**config.mk**
```make
export PLATFORM = asap7
export DESIGN_NAME = serial_adder
export DESIGN_NICKNAME = d
export VERILOG_FILES = /design/src/rtl/serial_adder.sv
export SDC_FILE = /design/constraint.sdc
export NUM_CORES = 1
export LEC_CHECK = 0
export BUFFER_PORTS_ARGS = -buffer_cell BUFx2_ASAP7_75t_R
export CAP_MARGIN = 20
export CORE_MARGIN = 1
export CORE_UTILIZATION = 47
export CORNER = WC
export DETAILED_ROUTE_END_ITERATION = 10
export PLACE_DENSITY = 0.75
export SYNTH_ARGS = -nofsm -noshare
export SYNTH_HDL_FRONTEND = slang
export SYNTH_SLANG_ARGS = --single-unit
export TNS_END_PERCENT = 1
```
**constraint.sdc**
```tcl
# times in ps, capacitances in fF
create_clock -name clk -period 1370 [get_ports clk]
set_input_delay 274 -clock clk [delete_from_list [all_inputs] [get_ports clk]]
set_output_delay 274 -clock clk [all_outputs]
set_load 1 [all_outputs]
```
**src/rtl/serial_adder.sv**
```systemverilog
// serial_adder: multi-cycle add/subtract unit that consumes BITS_PER_CYCLE
// bits of each operand per clock through a registered carry, with a
// start/ready/done handshake and sum, carry-out and signed-overflow results.
module serial_adder #(
  parameter int WIDTH          = 8,
  parameter int BITS_PER_CYCLE = 1
) (
  input  logic             clk,
  input  logic             rst,
  input  logic             start,
  input  logic             sub,
  input  logic [WIDTH-1:0] a,
  input  logic [WIDTH-1:0] b,
  input  logic             c_in,
  output logic             ready,
  output logic             busy,
  output logic             done,
  output logic [WIDTH-1:0] sum,
  output logic             c_out,
  output logic             ovf
);

  localparam int STEPS = WIDTH / BITS_PER_CYCLE;
  localparam int CNT_W = (STEPS > 1) ? $clog2(STEPS) : 1;
  localparam logic [CNT_W-1:0] LAST_STEP = CNT_W'(STEPS - 1);

  typedef enum logic {
    IDLE = 1'b0,
    RUN  = 1'b1
  } state_t;

  state_t state_q, state_d;

  logic [CNT_W-1:0] cnt_q, cnt_d;
  logic [WIDTH-1:0] a_q, a_d;
  logic [WIDTH-1:0] b_q, b_d;
  logic [WIDTH-1:0] work_q, work_d;
  logic [WIDTH-1:0] sum_q, sum_d;
  logic             carry_q, carry_d;
  logic             c_out_q, c_out_d;
  logic             ovf_q, ovf_d;
  logic             done_q, done_d;

  logic                      accept;
  logic                      last_step;
  int                        chunk_lsb;
  logic [BITS_PER_CYCLE-1:0] chunk_a;
  logic [BITS_PER_CYCLE-1:0] chunk_b;
  logic [BITS_PER_CYCLE-1:0] chunk_s;
  logic                      chunk_cmsb;  // carry into the top bit of the chunk
  logic                      chunk_cout;  // carry out of the top bit of the chunk

  // A request is only taken while idle; in RUN it is silently dropped.
  assign accept    = start && (state_q == IDLE);
  assign last_step = (state_q == RUN) && (cnt_q == LAST_STEP);
  assign chunk_lsb = int'(cnt_q) * BITS_PER_CYCLE;
  assign chunk_a   = a_q[chunk_lsb +: BITS_PER_CYCLE];
  assign chunk_b   = b_q[chunk_lsb +: BITS_PER_CYCLE];

  // State register; reset aborts any operation in flight.
  always_ff @(posedge clk) begin
    if (rst) begin
      state_q <= IDLE;
    end else begin
      state_q <= state_d;
    end
  end

  // Next-state logic: IDLE -> RUN on accept, RUN -> IDLE after the last chunk.
  always_comb begin
    state_d = state_q;
    case (state_q)
      IDLE:    if (accept) state_d = RUN;
      RUN:     if (last_step) state_d = IDLE;
      default: state_d = IDLE;
    endcase
  end

  // Handshake outputs decoded from the state.
  always_comb begin
    busy  = (state_q == RUN);
    ready = (state_q != RUN);
  end

  // Ripple add of one chunk plus the registered carry; the carry into the
  // chunk's top bit is kept so the final chunk can produce signed overflow.
  always_comb begin
    logic [BITS_PER_CYCLE:0] c;
    c       = '0;
    chunk_s = '0;
    c[0]    = carry_q;
    for (int i = 0; i < BITS_PER_CYCLE; i++) begin
      chunk_s[i] = chunk_a[i] ^ chunk_b[i] ^ c[i];
      c[i+1]     = (chunk_a[i] & chunk_b[i]) | (chunk_a[i] & c[i]) |
                   (chunk_b[i] & c[i]);
    end
    chunk_cmsb = c[BITS_PER_CYCLE-1];
    chunk_cout = c[BITS_PER_CYCLE];
  end

  // Datapath next-state: latch operands on accept, accumulate chunks in RUN,
  // publish the result on the last chunk.
  always_comb begin
    a_d     = a_q;
    b_d     = b_q;
    carry_d = carry_q;
    cnt_d   = cnt_q;
    work_d  = work_q;
    sum_d   = sum_q;
    c_out_d = c_out_q;
    ovf_d   = ovf_q;
    done_d  = 1'b0;
    if (accept) begin
      // Subtraction is a + ~b + 1, so invert B and preload the carry.
      a_d     = a;
      b_d     = sub ? ~b : b;
      carry_d = sub ? 1'b1 : c_in;
      cnt_d   = '0;
      work_d  = '0;
    end else if (state_q == RUN) begin
      work_d[chunk_lsb +: BITS_PER_CYCLE] = chunk_s;
      carry_d = chunk_cout;
      cnt_d   = cnt_q + CNT_W'(1);
      if (last_step) begin
        sum_d   = work_d;
        c_out_d = chunk_cout;
        ovf_d   = chunk_cmsb ^ chunk_cout;
        done_d  = 1'b1;
        cnt_d   = '0;
      end
    end
  end

  // Datapath registers; reset clears the published result and drops any pulse.
  always_ff @(posedge clk) begin
    if (rst) begin
      cnt_q   <= '0;
      a_q     <= '0;
      b_q     <= '0;
      work_q  <= '0;
      carry_q <= 1'b0;
      sum_q   <= '0;
      c_out_q <= 1'b0;
      ovf_q   <= 1'b0;
      done_q  <= 1'b0;
    end else begin
      cnt_q   <= cnt_d;
      a_q     <= a_d;
      b_q     <= b_d;
      work_q  <= work_d;
      carry_q <= carry_d;
      sum_q   <= sum_d;
      c_out_q <= c_out_d;
      ovf_q   <= ovf_d;
      done_q  <= done_d;
    end
  end

  assign done  = done_q;
  assign sum   = sum_q;
  assign c_out = c_out_q;
  assign ovf   = ovf_q;

endmodule

```
==> results by group, run 1 <==
Status
  • Status: finished clean

Route
  • DR WL M3: between 200 and 250 um
  • Drt drc: 0
  • ANT nets after route: 0
  • M4 Routed Length: between 40 and 50 um
  • Avg WL per Cell: between 1 and 1.5 um
  • Total routed wirelength: roughly 460 um
  • Via density: approximately 6.2
  • Vias: around 1.9k
  • M2 wire length: roughly 180 um
  • Iter 0 DRT Violations: 52
  • Pre-antenna DRT Iters: 3

Cells and area
  • Fin area: approximately 33 um^2
  • Final nets: roughly 270
  • Area delta synth->final: 5.088%
  • Final design utilization: 0.5163
  • Fraction of layout cells with a size suffix above 1: 0.3911
  • Filler cells: approximately 340
  • Antenna diodes: 0

Placed design
  • DP Area: 32.09 um^2
  • RePlAce Congestion: ~0.51
  • Buffers added on ports: 33
  • DP HPWL: 341.8 um

STA
  • Final Hold Viols: 0
  • Worst-margin pin slew: about 220 ps
  • Worst Hold Slack: roughly 80 ps
  • Clock skew: between 7 and 8 ps
  • Slew Limit Fails: 0
  • RSZ-0062 raised after global routing: no
  • F_max: 1526 MHz
  • Tmin final: between 600 and 700 ps
  • Slew Limit Headroom: 0.3257
  • Setup violators final: 0
  • Part of the cycle the worst path needs: 0.4785
  • Final TNS setup: 0 ps

Synthesis
  • Post-synth top area share: 0.3674
  • Largest family of logic cells by synthesized area: compound AO/OA/AOI/OAI gates
  • Gate Count Post-Synth: about 240
  • Ys async rst share: 0
  • Synth cell types: 32
  • Leading post-synthesis cells by cell area: DFFHQNx1 37%, NAND2x1 9.0%, OA211x2 9.0%
  • Commonest cells in the netlist: 39 x DFFHQNx1, 32 x NAND2x1, 27 x BUFx2
  • #FFs+latches synth: 39
  • Dominant cell type by area after synthesis: DFFHQNx1
  • Sequential fraction of the synthesis area: 0.3674
  • Top-count cell post-synth: DFFHQNx1
  • Post-synthesis adder-cell area fraction: 0.006594
  • YS warnings: 1
  • Dominant synthesized flop cell: DFFHQNx1
  • Mean post-synth cell area: 0.1274 um^2
  • Post-synthesis xor/xnor area fraction: 0.05181
  • Compound-gate portion of the synthesized area: 0.2228
  • Syn nets: roughly 270
  • Mapped cell area: just over 30 um^2
  • Simple-Gate Fraction of Synth Area: 0.2021

Clock tree
  • Number of hold buffers added after cts: 0
  • Sink Count: 39
  • CTS tree: built
  • H-Tree Depth: 2
  • Number of buffers created by CTS: 5
  • Clk pin slew, worst setup/hold paths: between 50 and 60 ps
  • Root Buffer: BUFx2
  • CTS resizes: 0
  • Worst skew pair latency: 77 ps
  • Setup bufs post-CTS: 0
  • Clk buf depth: 2

Die
  • Num ports: 34
  • DIE HEIGHT: just over 10 um
  • Core ar.: between 60 and 70 um^2
  • Initial core utilization: 0.4913
  • FP Rows: 29
  • Width of the chip: 10.12 um
  • Die area: slightly above 100 um^2

Global routing
  • First-pass GRT wire length: about 780 um
  • Vias in the first global route: approximately 1.8k
  • GRT Overall Usage: 0.05865
  • Largest net degree at the start of global routing: 34
  • Overflow after GRT: 0

Critical path
  • WP buf/inv: 3
  • Largest stage delay on the critical path: about 100 ps
  • Cell family with most CP delay: compound AO/OA/AOI/OAI gates
  • Reg2Reg Setup Slack: just over 700 ps
  • Crit end category: flop
  • Arr. time, crit path: roughly 710 ps
  • Most used cell, CP: BUFx2
  • CP Max Fanout: 21
  • Reg2reg start: cnt_q[0]$_SDFFE_PP0P_
  • Worst-path cell chain: BUFx2 > INVx1 > OA211x2 > AO21x1 > OA21x2 > FAx1 > BUFx2 > AND2x2 > AO32x1 > NOR2x1
  • Slowest cell on crit path: FAx1
  • WP data required: about 1400 ps
  • Kind of start point of the critical path: flop
  • FF-to-FF path depth: 10
  • CP Class: flop to flop
  • Worst flop-to-flop path endpoint: work_q[3]$_SDFFE_PP0P_

Power
  • Leakage: a little under 400 nW
  • Cell Pwr Density: approximately 1600 mW/mm^2
  • Total Power: between 0.05 and 0.06 mW
  • Worst VDD drop: a little over 400 uV

Min path
  • Hold path endpoint: c_out$_SDFFE_PP0P_
  • HP Class: flop to flop
  • Hold path depth: 1
  • HP Start: c_out$_SDFFE_PP0P_

Job
  • Max cap viols: 0
[cell families (layout without fill, tap and decap cells)]
logic type	Yosys count	in the layout
AOI/OAI and AO/OA	59	59
xor gates and xnor gates	10	10
adders and majority gates	1	1
buffers and inverters	66	71
DFF	39	39
and+or+nand+nor	68	68
[report_power, final]
group	leakage [nW]	total [mW]	internal (mW)	switching, mW
combinational	276	0.0109	0.00531	0.00535
clock	5.66	0.0112	0.00349	0.00767
sequential	104	0.0287	0.0278	0.000798
total	385	0.0508	0.0366	0.0138
[per-layer routing]
| metal | global-route usage | share of wire |
|---|---|---|
| M7 | 0 | 0 |
| M2 | 0.1271 | 0.40 |
| M3 | 0.1092 | 0.46 |
| M5 | 0.02451 | 0.044 |
| M6 | 0 | 0 |
| M4 | 0.02717 | 0.094 |
[sequential cells by signal, indices dropped and copies added (netlist names)]
register and flops:
a_q 8, b_q 8, busy 1, c_out 1, carry_q 1, cnt_q 3, done 1, ovf 1
sum 8, work_q 7
[cell usage in the layout, fill, tap and decap left out]
cell       n
NOR2x1     7
AO32x1     7
AO22x1     1
AO221x1    2
OAI22x1    1
XNOR2x2    1
INVx1     26
DFFHQNx1  39
AND2x2     3
FAx1       1
OA211x2   24
OAI21x1    5
AOI211x1   4
BUFx2     43
AND3x1     2
OA21x2     6
NOR2x2     1
INVx4      1
AO21x1     8
NAND2x2    2
AOI21x1    1
OR2x2      5
NAND2x1   32
XOR2x2     9
AND4x1     3
OR2x6      1
OR3x1     12
INVx8      1
[worst max-delay path by stage]
| stage | startpoint | end | slack [ps] | cells past startpoint |
|---|---|---|---|---|
| finish | cnt_q[0]$_SDFFE_PP0P_ | work_q[3]$_SDFFE_PP0P_ | 715 | 10 |
| CTS | cnt_q[0]$_SDFFE_PP0P_ | work_q[3]$_SDFFE_PP0P_ | 712 | 10 |
| detailed placement | cnt_q[0]$_SDFFE_PP0P_ | sum[5]$_SDFFE_PP0P_ | 720 | 10 |
| floorplan | cnt_q[1]$_SDFFE_PP0P_ | sum[5]$_SDFFE_PP0P_ | 766 | 11 |
| global placement | cnt_q[0]$_SDFFE_PP0P_ | sum[6]$_SDFFE_PP0P_ | 731 | 10 |
| global route | cnt_q[0]$_SDFFE_PP0P_ | sum[5]$_SDFFE_PP0P_ | 683 | 10 |
[cell type report]
| cell class | count | area (um^2) | share of cell area |
|---|---|---|---|
| Timing Repair Buffer | 37 | 2.697 | 0.08292 |
| Sequential cell | 39 | 11.37 | 0.3496 |
| Multi-Input combinational cell | 138 | 14.96 | 0.4599 |
| Inverter | 28 | 1.371 | 0.04213 |
| Tap cell | 58 | 1.691 | 0.05199 |
| Clock buffer | 6 | 0.4374 | 0.01345 |
[stage by stage]
| stage | cells | worst slack, ps |
|---|---|---|
| CTS | 306 | 712.1 |
| detailed placement | 300 | 720.2 |
| floorplan | 243 | 765.7 |
| finish | 306 | 714.5 |
| global placement | 300 | 731.1 |
| global route | 306 | 683.2 |
[worst reg2reg max path, stage by stage, from the launching register on]
cell      delay [ps]
DFFHQNx1          81
BUFx2             78
INVx1             59
OA211x2           73
AO21x1            35
OA21x2            41
FAx1             102
BUFx2             54
AND2x2            45
AO32x1            49
NOR2x1            17
No activity file was read; power rests on OpenSTA's default activity.
==> run 2, diff against run 1 <==
PLACE_DENSITY = 0.78   (was 0.75)
clock period = 580 ps   (was 1370 ps; I/O delays follow)
==> results by group, run 2 (same netlist as run 1, synthesis figures left out) <==
Status
  • Status: finished clean

STA
  • Setup violators final: 0
  • Tmin final: 557.8 ps
  • F_max: 1793 MHz
  • Slew Limit Headroom: 0.4303
  • Slew Limit Fails: 0
  • Final TNS setup: 0 ps
  • RSZ-0062 raised after global routing: no
  • Clock skew: 7.458 ps
  • Final Hold Viols: 0
  • Part of the cycle the worst path needs: 0.9617
  • Worst-margin pin slew: 182.3 ps

Clock tree
  • H-Tree Depth: 2
  • Clk pin slew, worst setup/hold paths: 53 ps
  • Setup bufs post-CTS: 0
  • Root Buffer: BUFx2
  • Number of hold buffers added after cts: 0
  • CTS resizes: 0
  • Clk buf depth: 2
  • Sink Count: 39
  • CTS tree: built
  • Number of buffers created by CTS: 5
  • Worst skew pair latency: about 80 ps

Critical path
  • Crit end category: flop
  • Worst flop-to-flop path endpoint: work_q[3]$_SDFFE_PP0P_
  • Crit path from: cnt_q[0]$_SDFFE_PP0P_
  • Slowest cell on crit path: DFFHQNx1
  • Reg2Reg Setup Slack: roughly 22 ps
  • Critical Path End: work_q[3]$_SDFFE_PP0P_
  • Arr. time, crit path: 614 ps
  • WP data required: roughly 640 ps
  • CP Max Fanout: 8
  • Reg2reg start: cnt_q[0]$_SDFFE_PP0P_
  • Largest stage delay on the critical path: between 90 and 100 ps
  • Kind of start point of the critical path: flop
  • Worst-path cell chain: BUFx2 > NAND2x1 > OA211x2 > OR3x1 > OA21x2 > FAx1 > BUFx3 > AND2x2 > AO32x1 > NOR2x1
  • CP Class: flop to flop
  • FF-to-FF path depth: 10

Global routing
  • Vias in the first global route: just under 2k
  • Largest net degree at the start of global routing: 34
  • First-pass GRT wire length: just over 800 um
  • GRT Overall Usage: 0.06090
  • Overflow after GRT: 0

Power
  • Cell Pwr Density: between 3000 and 4000 mW/mm^2
  • Worst VDD drop: 885.1 uV
  • Leakage: around 410 nW

Route
  • Vias: just under 2k
  • Iter 0 DRT Violations: 28
  • Drt drc: 0
  • ANT nets after route: 0
  • Via density: approximately 6.1
  • Pre-antenna DRT Iters: 4
  • Total routed wirelength: around 480 um
  • Avg WL per Cell: roughly 1.5 um

Min path
  • HP Start: rst
  • HP Class: primary input to flop

Die
  • Initial core utilization: 0.4913
  • Width of the chip: a little over 10 um
  • Core ar.: 63.00 um^2
  • FP Rows: 29
  • DIE HEIGHT: about 10 um
  • Num ports: 34
  • Die area: roughly 100 um^2

Cells and area
  • Leading cell types in the layout, fill and taps excluded: 47 x BUFx2, 39 x DFFHQNx1, 32 x NAND2x1
  • Final nets: 280
  • Most common cell after layout, fill and taps aside: BUFx2
  • Final design utilization: 0.5330
  • Filler cells: ~360
  • Antenna diodes: 0
  • Area delta synth->final: 8.480%
  • Fraction of layout cells with a size suffix above 1: 0.4208
  • Register area: roughly 11 um^2
  • Footprint of the multi-input gates: 14.96 um^2

Placed design
  • RePlAce Congestion: slightly above 0.5
  • Buffers added on ports: 33
  • DP HPWL: about 360 um

Job
  • Max cap viols: 0
run 2: cell types whose count changed in the layout (fill, tap and decap cells not counted), sizes merged:
cell | previous run | this run
BUF | 43 | 54
run 2: final cells by class:
class | count | area share
Sequential cell | 39 | 0.3387
Inverter | 28 | 0.04168
Tap cell | 58 | 0.05037
Clock buffer | 8 | 0.01997
Timing Repair Buffer | 46 | 0.1038
Multi-Input combinational cell | 138 | 0.4455
run 2: how the worst min path moves through the flow:
stage	cells past startpoint	slack [ps]	endpoint
final	3	74	sum[7]$_SDFFE_PP0P_
after global routing	3	68	sum[7]$_SDFFE_PP0P_
after CTS	3	72	sum[7]$_SDFFE_PP0P_
after detailed placement	1	82	c_out$_SDFFE_PP0P_
after global placement	1	80	c_out$_SDFFE_PP0P_
after floorplan	1	75	c_out$_SDFFE_PP0P_
run 2: where the power goes:
group	internal, mW	switching, mW	leakage, nW
clock	0.0131	0.0193	9.43
sequential	0.0655	0.00240	104
combinational	0.0137	0.0128	295
total	0.0923	0.0345	408
run 2: worst max-delay path, delay by kind of cell (launching register included):
family	cells	cell delay [ps]
AOI/OAI and AO/OA	3	135
adders and majority gates	1	90
buffers and inverters	2	96
DFF	1	95
and+or+nand+nor	4	118
run 2: metrics by stage:
step	area (um^2)	hold slack (ps)	cells	setup WS [ps]	power, mW
4_1_cts	33.42	71.89	315	11.18	0.1275
5_1_grt	33.58	68.09	317	6.567	0.1311
3_3_place_gp	32.75	80.11	307	30.80	0.09678
3_5_place_dp	32.75	81.56	307	22.80	0.09701
6_report	33.58	74.02	317	22.24	0.1273
2_1_floorplan	31.00	74.88	243	1.634	0.09524
run 2: per-layer routing:
metal	global-route usage	routed length, um	up-vias
M2	0.1242	193	1032
M6	0	0	0
M1	-	-	817
M4	0.02839	33	18
M5	0.02198	20	0
M3	0.1223	229	65
M7	0	0	-
==> run 3, diff against run 2 <==
CORE_ASPECT_RATIO = 1.25   (was not set)
PLACE_DENSITY = 0.75   (was 0.78)
clock period = 690 ps   (was 580 ps; I/O delays follow)
==> results by group, run 3 (same netlist as run 1, synthesis figures left out) <==
Global routing
  • Routing usage on M2: 0.1137
  • Largest net degree at the start of global routing: 34
  • GRT Overall Usage: 0.05922
  • First-pass GRT wire length: roughly 800 um
  • Vias in the first global route: about 1.9k
  • M4 Resource Use GR: 0.02334
  • Top Usage Layer GRT: M3
  • Overflow after GRT: 0
  • M3 track demand over resource: 0.1283

Cells and area
  • Register area: approximately 11 um^2
  • Most common cell after layout, fill and taps aside: BUFx2
  • Area delta synth->final: 7.020%
  • Fraction of layout cells with a size suffix above 1: 0.3960
  • Filler cells: around 340
  • Leading cell types in the layout, fill and taps excluded: 42 x BUFx2, 39 x DFFHQNx1, 32 x NAND2x1
  • Final nets: 271
  • Footprint of the multi-input gates: roughly 15 um^2
  • Antenna diodes: 0

Critical path
  • Kind of start point of the critical path: flop
  • FF-to-FF path depth: 10
  • Arr. time, crit path: between 600 and 700 ps
  • CP Class: flop to flop
  • Largest stage delay on the critical path: ~130 ps
  • CP Max Fanout: 18
  • Crit path from: cnt_q[0]$_SDFFE_PP0P_
  • Slowest cell on crit path: FAx1
  • WP data required: 750 ps
  • Reg2reg start: cnt_q[0]$_SDFFE_PP0P_
  • Worst-path cell chain: BUFx5 > NAND2x1 > OA211x2 > OR3x1 > OA21x2 > FAx1 > BUFx2 > AND4x1 > AO21x1 > AOI211x1
  • Crit end category: flop

Clock tree
  • Number of buffers created by CTS: 5
  • Clk buf depth: 2
  • Sink Count: 39
  • Worst skew pair latency: 79 ps
  • Root Buffer: BUFx2
  • H-Tree Depth: 2
  • Setup bufs post-CTS: 0
  • CTS tree: built
  • Clk pin slew, worst setup/hold paths: between 50 and 60 ps
  • CTS resizes: 0
  • Number of hold buffers added after cts: 0

Power
  • Leakage: approximately 400 nW
  • Cell Pwr Density: 3249 mW/mm^2
  • Worst VDD drop: about 910 uV

Die
  • Die area: roughly 100 um^2
  • Num ports: 34
  • FP Rows: 33
  • DIE HEIGHT: between 10 and 15 um
  • Core ar.: 63.99 um^2
  • Initial core utilization: 0.4837
  • Width of the chip: approximately 9.3 um

Route
  • Vias: roughly 1.9k
  • Iter 0 DRT Violations: 67
  • Avg WL per Cell: around 1.5 um
  • Via density: around 6.1
  • ANT nets after route: 0
  • Drt drc: 0
  • Total routed wirelength: about 470 um
  • Pre-antenna DRT Iters: 3

STA
  • Final TNS setup: 0 ps
  • Setup violators final: 0
  • F_max: 1599 MHz
  • Final Hold Viols: 0
  • Worst Hold Slack: between 70 and 80 ps
  • Slew Limit Headroom: 0.2629
  • Slew Limit Fails: 0
  • RSZ-0062 raised after global routing: no
  • Part of the cycle the worst path needs: 0.9062
  • Tmin final: between 600 and 700 ps
  • Clock skew: a little under 8 ps
  • Worst-margin pin slew: 235.9 ps

Placed design
  • DP HPWL: 356.5 um
  • RePlAce Congestion: just over 0.5
  • Buffers added on ports: 33

Min path
  • HP Start: c_out$_SDFFE_PP0P_
  • Hold path depth: 1
  • HP Class: flop to flop

Job
  • Max cap viols: 0

Status
  • Status: finished clean
[run 3: cell count changes in the layout (fill, tap and decap cells not counted)]
cell	change
BUFx10	+1
BUFx2	-5
BUFx3	-4
BUFx4f	-2
BUFx5	+2
BUFx6f	-1
INVx1	+1
INVx3	-1
[run 3: power by group]
part | switching [mW] | total (mW) | internal (mW) | leakage (nW)
sequential | 0.00220 | 0.0574 | 0.0551 | 104
clock | 0.0165 | 0.0292 | 0.0127 | 10.8
combinational | 0.0101 | 0.0210 | 0.0106 | 280
[run 3: final cells by class]
type                            count  share of cell area
Clock buffer                        8             0.02157
Inverter                           28             0.04137
Multi-Input combinational cell    138              0.4516
Sequential cell                    39              0.3433
Tap cell                           66             0.05810
Timing Repair Buffer               37             0.08407
[run 3: worst max-delay path, delay by kind of cell (launching register included)]
kind	cells	cell delay, ps
compound gates	4	144
fa+ha+maj	1	133
buf+inv	2	131
flops	1	101
simple gates	3	95
[run 3: worst paths after layout]
path | endpoint | slack [ps]
hold / removal | c_out$_SDFFE_PP0P_ | 76
setup reg to reg | work_q[6]$_SDFFE_PP0P_ | 65
setup / recovery | work_q[6]$_SDFFE_PP0P_ | 65
hold reg to reg | c_out$_SDFFE_PP0P_ | 76
[run 3: metal layers]
| layer | up-vias | routed length, um |
|---|---|---|
| M6 | 0 | 0 |
| M5 | 0 | 20 |
| M3 | 72 | 246 |
| M1 | 799 | - |
| M4 | 19 | 28 |
| M2 | 1032 | 171 |
| M7 | - | 0 |
[run 3: stage by stage]
step           worst slack (ps)  area, um^2    util  std cells  power, mW
2_1_floorplan             85.74       30.95       -        243    0.07960
4_1_cts                   63.45       33.13  0.5177        316     0.1080
6_report                  64.73       33.13  0.5177        316     0.1076
5_1_grt                   37.58       33.13  0.5177        316     0.1108
3_5_place_dp              69.18       32.41  0.5065        308    0.08070
3_3_place_gp              79.87       32.41  0.5065        308    0.08053
